`config.mk`:
```
export PLATFORM = ihp-sg13g2
export DESIGN_NAME = pal_vector_sweep_flat
export DESIGN_NICKNAME = d
export VERILOG_FILES = /design/src/rtl/pal_test_pkg.sv /design/src/rtl/pal_vector_sweep_if.sv /design/src/rtl/pal_misr16.sv /design/src/rtl/pal_vector_sweep.sv /design/src/flat_wrapper.sv
export SDC_FILE = /design/constraint.sdc
export NUM_CORES = 1
export LEC_CHECK = 0
export BUFFER_PORTS_ARGS = -buffer_cell sg13g2_buf_2
export CORE_MARGIN = 20
export CORE_UTILIZATION = 53
export DETAILED_ROUTE_END_ITERATION = 7
export GPL_TIMING_DRIVEN = 0
export MAX_ROUTING_LAYER = Metal4
export PLACE_DENSITY = 0.78
export SYNTH_ARGS = -nofsm -noshare
export SYNTH_HDL_FRONTEND = slang
export SYNTH_SLANG_ARGS = --single-unit
```
`constraint.sdc`:
```
create_clock -name clk -period 1.1 [get_ports clk]
set_input_delay 0.165 -clock clk [delete_from_list [all_inputs] [get_ports clk]]
set_output_delay 0.165 -clock clk [all_outputs]
set_load 0.02 [all_outputs]
```
`src/rtl/pal_test_pkg.sv`:
```
// Shared types, constants and MISR step function for the PAL vector sweep self-test.
// Pure definitions: no latency, no handshake.
package pal_test_pkg;

  typedef enum logic [1:0] {IDLE, DRIVE, CAPTURE, DONE} sweep_state_t;

  localparam logic [15:0] MISR_POLY   = 16'h1021;
  localparam logic [15:0] MISR_SEED   = 16'hFFFF;
  localparam int          NUM_VECTORS = 16;
  localparam int          RESP_W      = 2;
  localparam int          VEC_W       = 4;
  localparam int          MAP_W       = NUM_VECTORS * RESP_W;

  function automatic logic [15:0] misr_step(input logic [15:0] s, input logic [RESP_W-1:0] d);
    return {s[14:0], 1'b0} ^ (s[15] ? MISR_POLY : 16'h0000) ^ {{(16-RESP_W){1'b0}}, d};
  endfunction

endpackage

```
`src/rtl/pal_vector_sweep_if.sv`:
```
// Stimulus/response bundle between the sweep engine and its controller + PAL.
// Plain wires; the sweep engine owns every output and registers it.
interface pal_vector_sweep_if;
  import pal_test_pkg::*;

  logic              start;
  logic              abort;
  logic [VEC_W-1:0]  pal_in;
  logic [RESP_W-1:0] pal_out;
  logic              busy;
  logic              done;
  logic [MAP_W-1:0]  resp_map;
  logic [15:0]       signature;
  logic              pass;

  modport master (
    output start, abort, pal_out,
    input  pal_in, busy, done, resp_map, signature, pass
  );

  modport slave (
    input  start, abort, pal_out,
    output pal_in, busy, done, resp_map, signature, pass
  );

endinterface

```
`src/rtl/pal_misr16.sv`:
```
// 16-bit MISR folding one 2-bit response per enabled cycle; clear reloads the seed.
// One-cycle update latency, no backpressure.
module pal_misr16
  import pal_test_pkg::*;
(
  input  logic              clk,
  input  logic              rst,
  input  logic              clear,
  input  logic              en,
  input  logic [RESP_W-1:0] din,
  output logic [15:0]       sig
);

  logic [15:0] sig_q;
  logic [15:0] sig_d;

  always_comb begin
    sig_d = sig_q;
    if (clear) begin
      sig_d = MISR_SEED;
    end else if (en) begin
      sig_d = misr_step(sig_q, din);
    end
  end

  always_ff @(posedge clk) begin
    if (rst) begin
      sig_q <= MISR_SEED;
    end else begin
      sig_q <= sig_d;
    end
  end

  assign sig = sig_q;

endmodule

```
`src/rtl/pal_vector_sweep.sv`:
```
// Sweeps all 16 PAL input vectors, captures each response into a map and a MISR, reports pass/fail.
// Sweep takes 16*(SETTLE_CYCLES+1)+1 cycles from start to done; start is ignored while busy.
module pal_vector_sweep
  import pal_test_pkg::*;
#(
  parameter int unsigned SETTLE_CYCLES = 2,
  parameter logic [15:0] EXPECTED_SIG  = 16'h0000
)(
  input logic               clk,
  input logic               rst,
  pal_vector_sweep_if.slave sw
);

  if (SETTLE_CYCLES == 0 || SETTLE_CYCLES > 255) begin : g_bad_settle
    $fatal(1, "SETTLE_CYCLES must be in 1..255");
  end

  localparam logic [7:0]       SETTLE_LAST = 8'(SETTLE_CYCLES - 1);
  localparam logic [VEC_W-1:0] LAST_VEC    = VEC_W'(NUM_VECTORS - 1);

  sweep_state_t     state_q, state_d;
  logic [VEC_W-1:0] vec_q, vec_d;
  logic [7:0]       settle_q, settle_d;
  logic [MAP_W-1:0] work_q, work_d;
  logic [MAP_W-1:0] resp_map_q, resp_map_d;
  logic [15:0]      signature_q, signature_d;
  logic             pass_q, pass_d;
  logic             busy_q, busy_d;
  logic             done_q, done_d;
  logic [VEC_W-1:0] pal_in_q, pal_in_d;

  logic             misr_clear;
  logic             misr_en;
  logic [15:0]      misr_sig;
  logic [15:0]      final_sig;

  pal_misr16 u_misr (
    .clk   (clk),
    .rst   (rst),
    .clear (misr_clear),
    .en    (misr_en),
    .din   (sw.pal_out),
    .sig   (misr_sig)
  );

  always_comb begin
    state_d     = state_q;
    vec_d       = vec_q;
    settle_d    = settle_q;
    work_d      = work_q;
    resp_map_d  = resp_map_q;
    signature_d = signature_q;
    pass_d      = pass_q;
    misr_clear  = 1'b0;
    misr_en     = 1'b0;
    final_sig   = misr_step(misr_sig, sw.pal_out);

    case (state_q)
      IDLE: begin
        if (sw.start) begin
          state_d    = DRIVE;
          vec_d      = '0;
          settle_d   = '0;
          work_d     = '0;
          pass_d     = 1'b0;
          misr_clear = 1'b1;
        end
      end
      DRIVE: begin
        if (sw.abort) begin
          state_d  = IDLE;
          vec_d    = '0;
          settle_d = '0;
          pass_d   = 1'b0;
        end else if (settle_q == SETTLE_LAST) begin
          state_d = CAPTURE;
        end else begin
          settle_d = settle_q + 8'd1;
        end
      end
      CAPTURE: begin
        if (sw.abort) begin
          state_d  = IDLE;
          vec_d    = '0;
          settle_d = '0;
          pass_d   = 1'b0;
        end else begin
          misr_en = 1'b1;
          work_d[{vec_q, 1'b0} +: RESP_W] = sw.pal_out;
          if (vec_q == LAST_VEC) begin
            // Results land on the edge into DONE so they are valid during the done pulse.
            state_d     = DONE;
            resp_map_d  = work_d;
            signature_d = final_sig;
            pass_d      = (final_sig == EXPECTED_SIG);
          end else begin
            state_d  = DRIVE;
            vec_d    = vec_q + 1'b1;
            settle_d = '0;
          end
        end
      end
      DONE: begin
        state_d = IDLE;
        vec_d   = '0;
      end
      default: begin
        state_d = IDLE;
        vec_d   = '0;
      end
    endcase

    busy_d   = (state_d != IDLE);
    done_d   = (state_d == DONE);
    pal_in_d = (state_d == DRIVE || state_d == CAPTURE) ? vec_d : '0;
  end

  always_ff @(posedge clk) begin
    if (rst) begin
      state_q     <= IDLE;
      vec_q       <= '0;
      settle_q    <= '0;
      work_q      <= '0;
      resp_map_q  <= '0;
      signature_q <= '0;
      pass_q      <= 1'b0;
      busy_q      <= 1'b0;
      done_q      <= 1'b0;
      pal_in_q    <= '0;
    end else begin
      state_q     <= state_d;
      vec_q       <= vec_d;
      settle_q    <= settle_d;
      work_q      <= work_d;
      resp_map_q  <= resp_map_d;
      signature_q <= signature_d;
      pass_q      <= pass_d;
      busy_q      <= busy_d;
      done_q      <= done_d;
      pal_in_q    <= pal_in_d;
    end
  end

  assign sw.pal_in    = pal_in_q;
  assign sw.busy      = busy_q;
  assign sw.done      = done_q;
  assign sw.resp_map  = resp_map_q;
  assign sw.signature = signature_q;
  assign sw.pass      = pass_q;

endmodule
```
`src/flat_wrapper.sv`:
```
// flat-port wrapper written by rule: the top's interface ports become plain ports
module pal_vector_sweep_flat import pal_test_pkg::*;
#(
  parameter int unsigned SETTLE_CYCLES = 2,
  parameter logic [15:0] EXPECTED_SIG  = 16'h0000
)
  (clk, rst, sw_start, sw_abort, sw_pal_out, sw_pal_in, sw_busy, sw_done, sw_resp_map, sw_signature, sw_pass);
  pal_vector_sweep_if sw_i ();
  input logic clk;
  input logic rst;
  input wire logic [$bits(sw_i.start)-1:0] sw_start;
  input wire logic [$bits(sw_i.abort)-1:0] sw_abort;
  input wire logic [$bits(sw_i.pal_out)-1:0] sw_pal_out;
  output wire logic [$bits(sw_i.pal_in)-1:0] sw_pal_in;
  output wire logic [$bits(sw_i.busy)-1:0] sw_busy;
  output wire logic [$bits(sw_i.done)-1:0] sw_done;
  output wire logic [$bits(sw_i.resp_map)-1:0] sw_resp_map;
  output wire logic [$bits(sw_i.signature)-1:0] sw_signature;
  output wire logic [$bits(sw_i.pass)-1:0] sw_pass;
  assign sw_i.start = sw_start;
  assign sw_i.abort = sw_abort;
  assign sw_i.pal_out = sw_pal_out;
  assign sw_pal_in = sw_i.pal_in;
  assign sw_busy = sw_i.busy;
  assign sw_done = sw_i.done;
  assign sw_resp_map = sw_i.resp_map;
  assign sw_signature = sw_i.signature;
  assign sw_pass = sw_i.pass;
  pal_vector_sweep #(.SETTLE_CYCLES(SETTLE_CYCLES), .EXPECTED_SIG(EXPECTED_SIG)) u_core (.clk(clk), .rst(rst), .sw(sw_i));
endmodule
```
# Word level (Yosys, flattened, before mapping)
# Index checks and enable logic that the tools add are counted.
# Widths: inputs -> output; s select.
# classes
addsub	3
n_mul	0
div_mod_pow	0
magnitude_cmp	0
eq_ne	14
shifts	2
mux	31
bitwise_logic	4
n_reduce_logical	12
# op_table
operator	n
$mux 32	2
$pmux 32 s2	1
$mux 8	5
$bwmux 32	1
$shift 2x7->32 const A	1
$shiftx 2x7->32	1
$pmux 8 s3	1
$logic_not 16->1	1
$mux 4	4
$pmux 4 s4	1
$xor 16x16->16	1
$xor 16x2->16	1
$mux 13	1
$mux 2	5
$add 8x1->8 const B	1
$eq 2x2->1 const B	4
$eq 8x1->1 const B	1
$mux 1	8
$pmux 2 s4	1
$reduce_and 4->1	2
$neg 5->7	1
$ne 2x2->1 const B	3
$ne 3x3->1 const B	2
$reduce_and 3->1	2
11 further kinds	15
# totals
reg_bits	117
latchBits	0
ramBits	0
rom_bits	0
in_bits	6
output_inout_bits	55
mem_count	0

# Logic depth before layout (Yosys ltp)
# Gate-level depths: netlist (run 1).
# logic_depth
word_depth	8
depth_mapped	10
ltp_nobuf	5

# By module
# Synthesis (run 1) repeated with hierarchy kept, for this count alone.
# unflattened
cells_unflattened	581
area_unflattened_um2	10059.5
# by_module_without_submodules
mod	n_inst	cells_each	area_each_um2	seq_area_each_um2
pal_vector_sweep	1	510	8755.1	4849.9
pal_misr16	1	71	1304.4	783.8

# Worst setup path before layout (run 1)
# Ideal clock, no wire load.
# synth_path
kind	register to register
from	register u_core.state_q[1]
to	register u_core.resp_map_q[26], in the netlist u_core.sw.resp_map[26]
arrival_time_ps	941
required_ps	973
setup_slack_ps	32
stages_incl_launch_ff	11
n_path_buf	5
cell_sequence	dfrbpq_1 -> buf_8 -> nand2b_2 -> buf_4 -> or2_1 -> buf_4 -> nor2_2 -> buf_8 -> buf_16 -> nor2_1 -> nor3_2
# synth_between
elab_chain_cells	2
# synth_rtl
element	line_no	source
from (decl)	pal_vector_sweep.sv:21	sweep_state_t state_q, state_d;
from (signal assigned)	pal_vector_sweep.sv:131	state_q <= state_d;
$eq 2x2->1	pal_vector_sweep.sv:58	case (state_q)
$reduce_and 3->1 (no line)	--	
to (signal assigned)	pal_vector_sweep.sv:135	resp_map_q <= resp_map_d;
to (decl)	pal_vector_sweep.sv:25	logic [MAP_W-1:0] resp_map_q, resp_map_d;
# No other way between the ends.
# A chain may end at the register's enable or synchronous reset.

# Final worst setup path (run 1)
# layout_path
from	register u_core.state_q[1]
to	register u_core.resp_map_q[25], in the netlist u_core.sw.resp_map[25]
# The elaborated chain is that of the path after synthesis.

==> key figures, run 1 <==
Critical path
  – Critical path type: flop to flop
  – Startpoint types: flop
  – Slowest cell on the critical path: dfrbpq_2
  – Most common cell on crit path: buf_16
  – CP required: around 1300 ps
  – Crit path max fanout: 8
  – Worst EP arrival: 1500 ps
  – CP endpoint kind: flop
  – Crit-path max cell delay: roughly 210 ps
  – Critical-path cell list: nand2b_2 -> or2_1 -> buf_8 -> nor2_2 -> buf_8 -> buf_16 -> buf_16 -> buf_16 -> nor2_2 -> nor3_2

Routing
  – Post-DRT Antenna Nets: 0
  – Pre-Repair DR Iteration Count: 4
  – DRC viols: 0
  – DRT iter0 DRCs: 457
  – Final wirelength: 29,400 um
  – WL/cell: 31.9 um
  – Via count: ~5.8k
  – Vias/cell: 6.26

Hold path
  – Hold crit path type: primary input to flop

Floorplan
  – Die X: 181 um
  – Die height: ~180 um
  – I/O pin cnt: 61
  – Core area: 0.0191 mm^2
  – # rows: 36
  – Starting Density: 0.550
  – Die footprint: 0.0326 mm^2
  – # Taps: 0

Pwr
  – VDD IR max: around 9900 uV
  – Leakage: 397 nW
  – Total Power: 12.1 mW
  – Cell Pwr Density: 784 mW/mm^2

STA
  – Final worst path period need: 1280 ps
  – Maximum clock frequency: 0.782 GHz
  – Clock Skews: 8.62 ps
  – Fin worst setup slack: -179 ps
  – Setup TNS Final: -9100 ps
  – Slew Limit Fails: 0
  – Final Setup Violations: 100
  – Worst slew pin tran: 296 ps
  – RSZ-0062 raised after global routing: true
  – Final Hold Viols: 0
  – Hold_ws: 181 ps
  – Pins over their fanout limit: 1
  – Final Cycle Share: 1.16
  – Relative slew slack: 0.882

Global route
  – Global route overflow: 0
  – Number of global-route vias before repair: 5,254
  – Largest net degree at the start of global routing: 17
  – Initial antenna violation count: 0
  – First-pass GRT wire length: 37,300 um
  – Total track usage: 0.138

Synthesis
  – Post-synth top flop: dfrbpq_1
  – Area leader, netlist: dfrbpq_1
  – Mapped cell area: 0.0105 mm^2
  – Top cell type's share of synthesized area: 0.537
  – Top cells by area, synth: dfrbpq_1 (54%), nor2_1 (6.0%), mux2_1 (4.5%)
  – Count of different cell masters after synthesis: 36
  – Ys Warns: 1
  – Post-synthesis cell count: just under 600
  – Seq/Total Area, Yosys: 0.537
  – Synthesis-stage register bit count: 115
  – Syn avg cell area: 18.0 um^2

Finish
  – Most common cell after layout, fill and taps aside: tiehi
  – Post-route cell area: 0.0155 mm^2
  – Fillers: 612
  – Register area: between 0.005 and 0.006 mm^2
  – Area of the multi-input gates: 0.00435 mm^2
  – Final net count: 917
  – P&R area growth vs syn: 47.4%
  – Commonest non-fill, non-tap cells in the layout: tiehi (115), dfrbpq_1 (104), buf_1 (76), buf_2 (76), buf_8 (68)
  – Layout cell share with drive strength beyond 1: 0.358
  – Layout Utilization: 0.811
  – Fin cells: around 920
  – Ant. Diodes: 0

Clocking
  – Total CTS buffers: 49
  – H-tree depth: 5
  – CTS max path bufs: 3
  – Hold_buf cts: 0
  – Clk root buf: buf_8
  – Worst skew pair latency: 370 ps
  – CTS tree: built
  – Clk pin slew, worst setup/hold paths: 20 ps
  – Clock sink count: 115

Outcome
  – Outcome: finished, violations left
  – Failing checks: max-fanout violations, negative setup slack

Placed design
  – DP HPWL: 16,400 um
  – Placement Setup Slack: -954 ps
  – Placed cells: 790
  – Final Wtd Congestion: 0.622
  – Placed cell area: 0.0121 mm^2
  – IO buf count: 57

Flow run
  – MaxCap Viol Count: 0
-- final timing paths --
path | slack (ps) | to | from | depth (start not counted)
setup reg to reg | -180 | u_core.sw.resp_map[25] | u_core.state_q[1] | 10
hold / removal | 180 | u_core.sw.pal_in[2] | rst | 3
setup / recovery | -180 | u_core.sw.resp_map[25] | u_core.state_q[1] | 10
hold reg to reg | 300 | u_core.sw.resp_map[12] | u_core.work_q[12] | 2
-- layout make-up --
type,count,share of cell area
inverters,15,0.00528
repair buffers,171,0.146
multi-input cells,402,0.281
tie cells,115,0.0540
flip-flops and latches,115,0.366
clock inverters,13,0.00458
plain buffers,42,0.0455
clock buffers,49,0.0973
-- report_power, final --
group          internal (mW)  switching, mW
logic                  0.135          0.247
clock network           4.34           1.80
registers               5.60        0.00428
-- cells by family (layout without fill, tap and decap cells) --
group           Yosys count  after routing  synth area share
compound gates           91             91            0.0985
xor+xnor                  5              5           0.00692
buf+inv                  66            290            0.0732
flops                   115            115             0.537
mux                      26             26            0.0450
other cells               1            115          0.000692
simple gates            280            280             0.238
-- cells in the mapped netlist (3+ instances only) --
library cell	number
nor4_1	4
or2_1	4
and2_1	8
inv_1	15
nor2_2	12
nor2_1	87
buf_1	18
mux2_1	26
buf_2	13
buf_16	3
a21oi_1	16
buf_4	11
nand3_1	23
buf_8	6
a221oi_1	5
nand2_2	21
dfrbpq_1	115
nand2b_1	9
xor2_1	3
nand2_1	61
a22oi_1	31
a21o_1	3
o21ai_1	15
and3_1	3
a21oi_2	21
nor3_2	14
nor2b_1	3
nor3_1	22
-- critical path, delay by kind of cell, from the launching register on --
family	cells	cell delay [ps]
buffers and inverters	5	430
flip-flops	1	210
AND/OR/NAND/NOR	5	500
-- registers in the layout (all words and copies together), names as in the netlist --
name                 count
u_core.settle_q          8
u_core.state_q           2
u_core.sw.busy           1
u_core.sw.done           1
u_core.sw.pal_in         4
u_core.sw.pass           1
u_core.sw.resp_map      32
u_core.sw.signature     16
u_core.u_misr.sig       16
u_core.vec_q             4
u_core.work_q           30
-- layer usage --
metal,wire length [um],part of all wire,up-vias,GRT usage
Metal1,-,-,2625,-
Metal2,14600,0.50,2713,0.262
Metal3,11100,0.38,437,0.145
Metal4,3720,0.13,0,0.00670
Metal5,0,0,-,-
-- repair_timing --
action / CTS / global route
endpoints found under the setup margin: 112 / 108
cloned: 0 / 0
gates resized for setup: 111 / 97
pin swaps: 42 / 69
setup buffers: 31 / 50
No activity file was read; power rests on OpenSTA's default activity.
==> run 2: changes to the inputs <==
--- a/config.mk
+++ b/config.mk
@@ -5,6 +5,7 @@
 export SDC_FILE = /design/constraint.sdc
 export NUM_CORES = 1
 export LEC_CHECK = 0
+export ABC_AREA = 1
 export BUFFER_PORTS_ARGS = -buffer_cell sg13g2_buf_2
 export CORE_MARGIN = 20
 export CORE_UTILIZATION = 53
==> run 2 against run 1 <==
- the flow still finishes with violations (max-fanout violations, negative setup slack)
- register-to-register slack got worse by 170 ps
- non-clock buffer count increased by 11
- total power increased by 2.3%
- count of clock-buffer cells in the layout unchanged
- synthesized area increased by 0.21%
- die area increased by 0.16%
- global-route usage increased by 1.7 points
- design area increased by 6.2%
- largest power group unchanged
==> key figures, run 2 <==
Critical path
  – Startpoint types: flop
  – Worst EP arrival: 1690 ps (+190 ps)
  – Worst Setup SP: u_core.vec_q[2]
  – Crit path max fanout: 5 (-3)
  – CP endpoint kind: flop
  – CP required: 1350 ps (+30 ps)
  – Critical path type: flop to flop
  – Critical-path cell list: buf_8 -> buf_16 -> inv_8 -> buf_2 -> nor2_2 -> buf_1 -> nand2_2 -> nand2_1 -> o21ai_1 -> buf_1 -> nor2_1 -> nor2_1
  – Crit path buf inv count: 6 (+1)
  – Crit path max-delay family: buffers and inverters
  – Slowest cell on the critical path: dfrbpq_1
  – Crit-path max cell delay: 200 ps (about the same)
  – Worst r2r src: u_core.vec_q[2]
  – R2R Setup Slk: -340 ps (-170 ps)

Floorplan
  – Die footprint: 0.0327 mm^2 (+0.16%)
  – I/O pin cnt: 61 (unchanged)
  – Core area: 0.0191 mm^2 (+0.34%)
  – Starting Density: 0.549 (-0.000739)
  – Die X: 181 um (about the same)
  – # Taps: 0 (unchanged)
  – Die height: 181 um (about the same)
  – # rows: 36 (unchanged)

Pwr
  – VDD IR max: 12,800 uV (+29%)
  – Total Power: 12.4 mW (+2.3%)
  – Cell Pwr Density: 756 mW/mm^2 (-3.6%)
  – Leakage: 365 nW (-8.2%)

STA
  – RSZ-0062 raised after global routing: true
  – Final worst path period need: 1440 ps (+165 ps)
  – Pins over their fanout limit: 1 (unchanged)
  – Worst slew pin tran: 367 ps (+70.5 ps)
  – Maximum clock frequency: 0.693 GHz (-11%)
  – Slew Limit Fails: 0 (unchanged)
  – Final Cycle Share: 1.31 (+0.150)
  – Relative slew slack: 0.854 (-0.0281)
  – Fin worst setup slack: -344 ps (-165 ps)
  – Clock Skews: 9.55 ps (+0.927 ps)
  – Final Hold Viols: 0 (unchanged)
  – Hold_ws: 43.6 ps (-137 ps)
  – Final Setup Violations: 116 (+16%)

Synthesis
  – Synthesis-stage register bit count: 117 (+1.7%)
  – Post-synth top flop: dfrbpq_1
  – Area leader, netlist: dfrbpq_1
  – Top cell type's share of synthesized area: 0.546 (+0.00816)
  – Post-synthesis cell count: 671 (+15%)
  – Most common cell in the netlist: nand2_1
  – Synth top cells by count: nand2_1 (184), dfrbpq_1 (117), o21ai_1 (71)
  – Ys Warns: 1 (unchanged)
  – Syn avg cell area: 15.7 um^2 (-13%)
  – Seq/Total Area, Yosys: 0.546 (+0.00816)
  – Top cells by area, synth: dfrbpq_1 (55%), nand2_1 (13%), o21ai_1 (6.1%)
  – Count of different cell masters after synthesis: 29 (-19%)
  – Mapped cell area: 0.0105 mm^2 (+0.21%)

Global route
  – Largest net degree at the start of global routing: 17 (unchanged)
  – Total track usage: 0.155 (+0.0165)
  – Global-route Metal3 utilization: 0.165 (+0.0203)
  – GR Util Metal4: 0.0109 (+0.00424)
  – First-pass GRT wire length: 41,600 um (+12%)
  – Global route overflow: 0 (unchanged)
  – Grt Metal2 use: 0.286 (+0.0238)
  – Gr busiest metal: Metal2
  – Initial antenna violation count: 0 (unchanged)
  – Number of global-route vias before repair: 5,819 (+11%)

Routing
  – Metal4 WL post-DR: 6130 um (+65%)
  – WL/cell: 35.7 um (+12%)
  – Via count: 6,877 (+19%)
  – Routed Metal2 length: 16,500 um (+13%)
  – Vias/cell: 6.69 (+6.8%)
  – Post-DRT Antenna Nets: 0 (unchanged)
  – Pre-Repair DR Iteration Count: 4 (unchanged)
  – Final wirelength: 36,700 um (+25%)
  – DRT iter0 DRCs: 665 (+46%)
  – DRC viols: 0 (unchanged)
  – Metal3 wire len: 14,000 um (+27%)

Clocking
  – Clk pin slew, worst setup/hold paths: 20 ps (about the same)
  – CTS max path bufs: 3 (unchanged)
  – H-tree depth: 5 (unchanged)
  – CTS tree: built
  – Hold_buf cts: 0 (unchanged)
  – Total CTS buffers: 49 (unchanged)
  – Clock sink count: 117 (+1.7%)
  – Worst skew pair latency: 370 ps (about the same)
  – Clk root buf: buf_8

Placed design
  – IO buf count: 59 (+3.5%)
  – DP HPWL: 17,500 um (+6.6%)
  – Final Wtd Congestion: 0.629 (+1.2%)

Flow run
  – MaxCap Viol Count: 0 (unchanged)

Outcome
  – Outcome: finished, violations left
  – Failing checks: max-fanout violations, negative setup slack

Finish
  – Commonest non-fill, non-tap cells in the layout: nand2_1 (130), tiehi (117), dfrbpq_1 (112)
  – Register area: 0.00574 mm^2 (+1.5%)
  – Most common cell after layout, fill and taps aside: nand2_1
  – Ant. Diodes: 0 (unchanged)
  – Fillers: 538 (-12%)
  – Layout cell share with drive strength beyond 1: 0.368 (+0.00979)
  – Area of the multi-input gates: 0.00453 mm^2 (+4.1%)
  – P&R area growth vs syn: 56.2%
  – Final net count: 1,025 (+12%)

Hold path
  – HP Start: rst
  – Hold crit path type: primary input to flop
[run 2: power breakdown]
group	switching, mW	internal [mW]
clock	1.96	4.34
sequential	0.00770	5.69
combinational	0.263	0.138
[run 2: final timing paths]
check | end | cells after the start
setup / recovery | u_core.sw.resp_map[15] | 12
hold / removal | u_core.sw.done | 2
setup reg to reg | u_core.sw.resp_map[15] | 12
hold reg to reg | u_core.sw.resp_map[16] | 2
[run 2: cell families (layout without fill, tap and decap cells)]
family,count (synthesis),in the layout,share of synthesized area
simple gates,301,301,0.224
xor+xnor,4,4,0.00553
flops,117,117,0.546
other cells,1,117,0.000691
buf+inv,86,327,0.0736
compound gates,162,162,0.150
[run 2: layout make-up]
class / instances / area share
clock buffers: 49 / 0.0916
flip-flops and latches: 117 / 0.350
inverters: 43 / 0.0201
clock inverters: 11 / 0.00365
tie cells: 117 / 0.0517
plain buffers: 38 / 0.0457
repair buffers: 186 / 0.162
multi-input cells: 467 / 0.276
[run 2: repair_timing]
action / 4_1_cts / 5_1_grt
endpoints found under the setup margin: 112 / 113
hold endpoints to repair: 0 / 0
gates resized for setup: 146 / 155
setup buffers: 48 / 50
pin swaps: 69 / 108
[run 2: per-layer routing]
metal,vias up,share of wire
Metal2,3214,0.45
Metal1,2887,-
Metal5,-,0
Metal4,0,0.17
Metal3,776,0.38
[run 2: through the flow]
step | worst slack [ps] | setup TNS [ps] | cell area [um^2] | utilization | std cells
final | -344 | -21770 | 16400 | 0.858 | 1028
after global routing | -384 | -28190 | 16400 | 0.858 | 1028
after CTS | -155 | -8120 | 15100 | 0.787 | 988
after detailed placement | -744 | -41630 | 12200 | 0.635 | 883
after global placement | -187 | -6090 | 11900 | 0.621 | 846
after floorplan | 64.7 | 0 | 11300 | - | 787
==> run 3: changes to the inputs <==
--- a/config.mk
+++ b/config.mk
@@ -8,11 +8,12 @@
 export ABC_AREA = 1
 export BUFFER_PORTS_ARGS = -buffer_cell sg13g2_buf_2
 export CORE_MARGIN = 20
-export CORE_UTILIZATION = 53
+export CORE_UTILIZATION = 54
+export CTS_BUF_LIST = sg13g2_buf_2
 export DETAILED_ROUTE_END_ITERATION = 7
 export GPL_TIMING_DRIVEN = 0
 export MAX_ROUTING_LAYER = Metal4
-export PLACE_DENSITY = 0.78
+export PLACE_DENSITY = 0.79
 export SYNTH_ARGS = -nofsm -noshare
 export SYNTH_HDL_FRONTEND = slang
 export SYNTH_SLANG_ARGS = --single-unit
==> run 3 against run 2 <==
- the flow still finishes with violations (max-fanout violations, negative setup slack)
- clock skew is 11 ps higher
- design area down 7.5%
- clock power down 66%
- sequential cell count unchanged
- sequential share of layout area is 2.9 points higher
- global-route usage fell by 0.12 points
- utilization down 5.6 points
- cell count up 0.29%
- via count is 6.4% lower
- total power is 34% lower
- wire length shrank 15%
- critical path type unchanged
- critical endpoint is now u_core.work_q[23]
- highest routed layer unchanged
==> key figures, run 3 (synthesis gave the netlist of run 2 again) <==
Pwr
  – Total Power: 8.20 mW (-34%)
  – VDD IR max: 9600 uV (-25%)
  – Cell Pwr Density: 540 mW/mm^2 (-29%)
  – Leakage: 383 nW (+4.9%)

Global route
  – Global route overflow: 0 (unchanged)
  – Total track usage: 0.154 (-0.00119)
  – First-pass GRT wire length: 39,900 um (-4.2%)
  – Initial antenna violation count: 0 (unchanged)
  – Largest net degree at the start of global routing: 17 (unchanged)
  – Number of global-route vias before repair: 5,915 (+1.6%)

Critical path
  – Reg-to-Reg End: u_core.work_q[23]
  – Startpoint types: flop
  – Worst EP arrival: 1680 ps (about the same)
  – CP endpoint: u_core.work_q[23]
  – CP required: 1390 ps (+40 ps)
  – CP endpoint kind: flop
  – Critical path type: flop to flop
  – Reg2reg path depth: 10 (-2)
  – Crit path max fanout: 5 (unchanged)
  – R2R Setup Slk: -280 ps (+60 ps)
  – Worst r2r src: u_core.vec_q[1]
  – Worst Setup SP: u_core.vec_q[1]

Clocking
  – CTS tree: built
  – Total CTS buffers: 49 (unchanged)
  – Clk pin slew, worst setup/hold paths: 60 ps (+40 ps)
  – Worst skew pair latency: 430 ps (+60 ps)
  – Clock sink count: 117 (unchanged)
  – Clk root buf: buf_2
  – H-tree depth: 5 (unchanged)
  – CTS max path bufs: 3 (unchanged)

Finish
  – Commonest non-fill, non-tap cells in the layout: nand2_1 (132), buf_2 (126), tiehi (117)
  – Fin cells: 1,031 (+0.29%)
  – Post-route cell area: 0.0152 mm^2 (-7.5%)
  – Most common cell after layout, fill and taps aside: nand2_1
  – Final net count: 1,028 (+0.29%)
  – Layout Utilization: 0.802 (-0.0558)
  – Ant. Diodes: 0 (unchanged)
  – Layout cell share with drive strength beyond 1: 0.342 (-0.0253)
  – P&R area growth vs syn: 44.6%

Routing
  – Vias/cell: 6.25 (-6.6%)
  – Via count: 6,439 (-6.4%)
  – DRT iter0 DRCs: 634 (-4.7%)
  – Final wirelength: 31,100 um (-15%)
  – Post-DRT Antenna Nets: 0 (unchanged)
  – DRC viols: 0 (unchanged)
  – WL/cell: 30.2 um (-15%)
  – Routed Metal2 length: 14,700 um (-11%)
  – Metal3 wire len: 12,400 um (-12%)
  – Pre-Repair DR Iteration Count: 5 (+1)
  – Metal4 WL post-DR: 4110 um (-33%)

STA
  – Pins over their fanout limit: 1 (unchanged)
  – Hold_ws: 75.8 ps (+32.1 ps)
  – Clock Skews: 20.7 ps (+11.1 ps)
  – Setup TNS Final: -14,880 ps (+6900 ps)
  – Relative slew slack: 0.862 (+0.00817)
  – RSZ-0062 raised after global routing: true
  – Final Hold Viols: 0 (unchanged)
  – Worst slew pin tran: 346 ps (-20.5 ps)
  – Fin worst setup slack: -285 ps (+59.1 ps)
  – Final Cycle Share: 1.26 (-0.0537)
  – Maximum clock frequency: 0.722 GHz (+4.3%)
  – Slew Limit Fails: 0 (unchanged)
  – Final worst path period need: 1380 ps (-59.1 ps)
  – Final Setup Violations: 109 (-6.0%)

Placed design
  – Placed cell area: 0.0122 mm^2 (unchanged)
  – IO buf count: 59 (unchanged)
  – Placed cells: 883 (unchanged)
  – DP HPWL: 17,600 um (+0.91%)
  – Placement Setup Slack: -713 ps (+31.1 ps)
  – Final Wtd Congestion: 0.610 (-3.0%)

Floorplan
  – Core area: 0.0189 mm^2 (-1.0%)
  – # Taps: 0 (unchanged)
  – Die footprint: 0.0322 mm^2 (-1.4%)
  – # rows: 36 (unchanged)
  – Die X: 179 um (-0.72%)
  – Die height: 179 um (-0.72%)
  – Starting Density: 0.555 (+0.00568)
  – I/O pin cnt: 61 (unchanged)

Outcome
  – Failing checks: max-fanout violations, negative setup slack
  – Outcome: finished, violations left

Flow run
  – MaxCap Viol Count: 0 (unchanged)

Hold path
  – Hold crit path type: primary input to flop
[run 3: layer usage]
layer	part of all wire	GRT usage
Metal3	0.40	0.167
Metal2	0.47	0.271
Metal4	0.13	0.0196
Metal5	0	-
[run 3: timing repair]
item	CTS	global route
gates resized for setup	170	122
pin swaps	79	84
hold buffers	1	0
endpoints found under the setup margin	112	116
hold endpoints to repair	1	0
setup buffers	55	46
[run 3: critical path, cell delays in order (launching register included)]
cell and delay, ps:
dfrbpq_2 220, nor2_2 130, nand3_1 150, buf_4 120
nand2_2 80, inv_4 50, buf_8 80, buf_8 70
o21ai_1 160, nand2_1 120, a21oi_2 80
[run 3: where the power goes]
group / internal [mW] / switching, mW / total, mW
Clock: 0.904 / 1.25 / 2.15
Sequential: 5.65 / 0.00501 / 5.66
Combinational: 0.138 / 0.251 / 0.388
Total: 6.69 / 1.50 / 8.20
[run 3: worst min-delay path by stage]
| stage | slack (ps) | to | cells after the start | from |
|---|---|---|---|---|
| finish | 80 | u_core.settle_q[7] | 4 | rst |
| global route | 40 | u_core.sw.signature[0] | 3 | rst |
| CTS | 40 | u_core.settle_q[7] | 4 | rst |
| detailed placement | 280 | u_core.sw.resp_map[8] | 2 | u_core.sw.resp_map[8] |
| global placement | 280 | u_core.sw.resp_map[8] | 2 | u_core.sw.resp_map[8] |
| floorplan | 280 | u_core.settle_q[7] | 2 | u_core.settle_q[7] |
[run 3: final cells by class]
cell class | instances | area (um^2)
Buffer | 37 | 728
Clock buffer | 49 | 445
Clock inverter | 11 | 59.9
Fill cell | 650 | 3750
Inverter | 43 | 337
Multi-Input combinational cell | 467 | 4450
Sequential cell | 117 | 5750
Tie cell | 117 | 849
Timing Repair Buffer | 190 | 2580
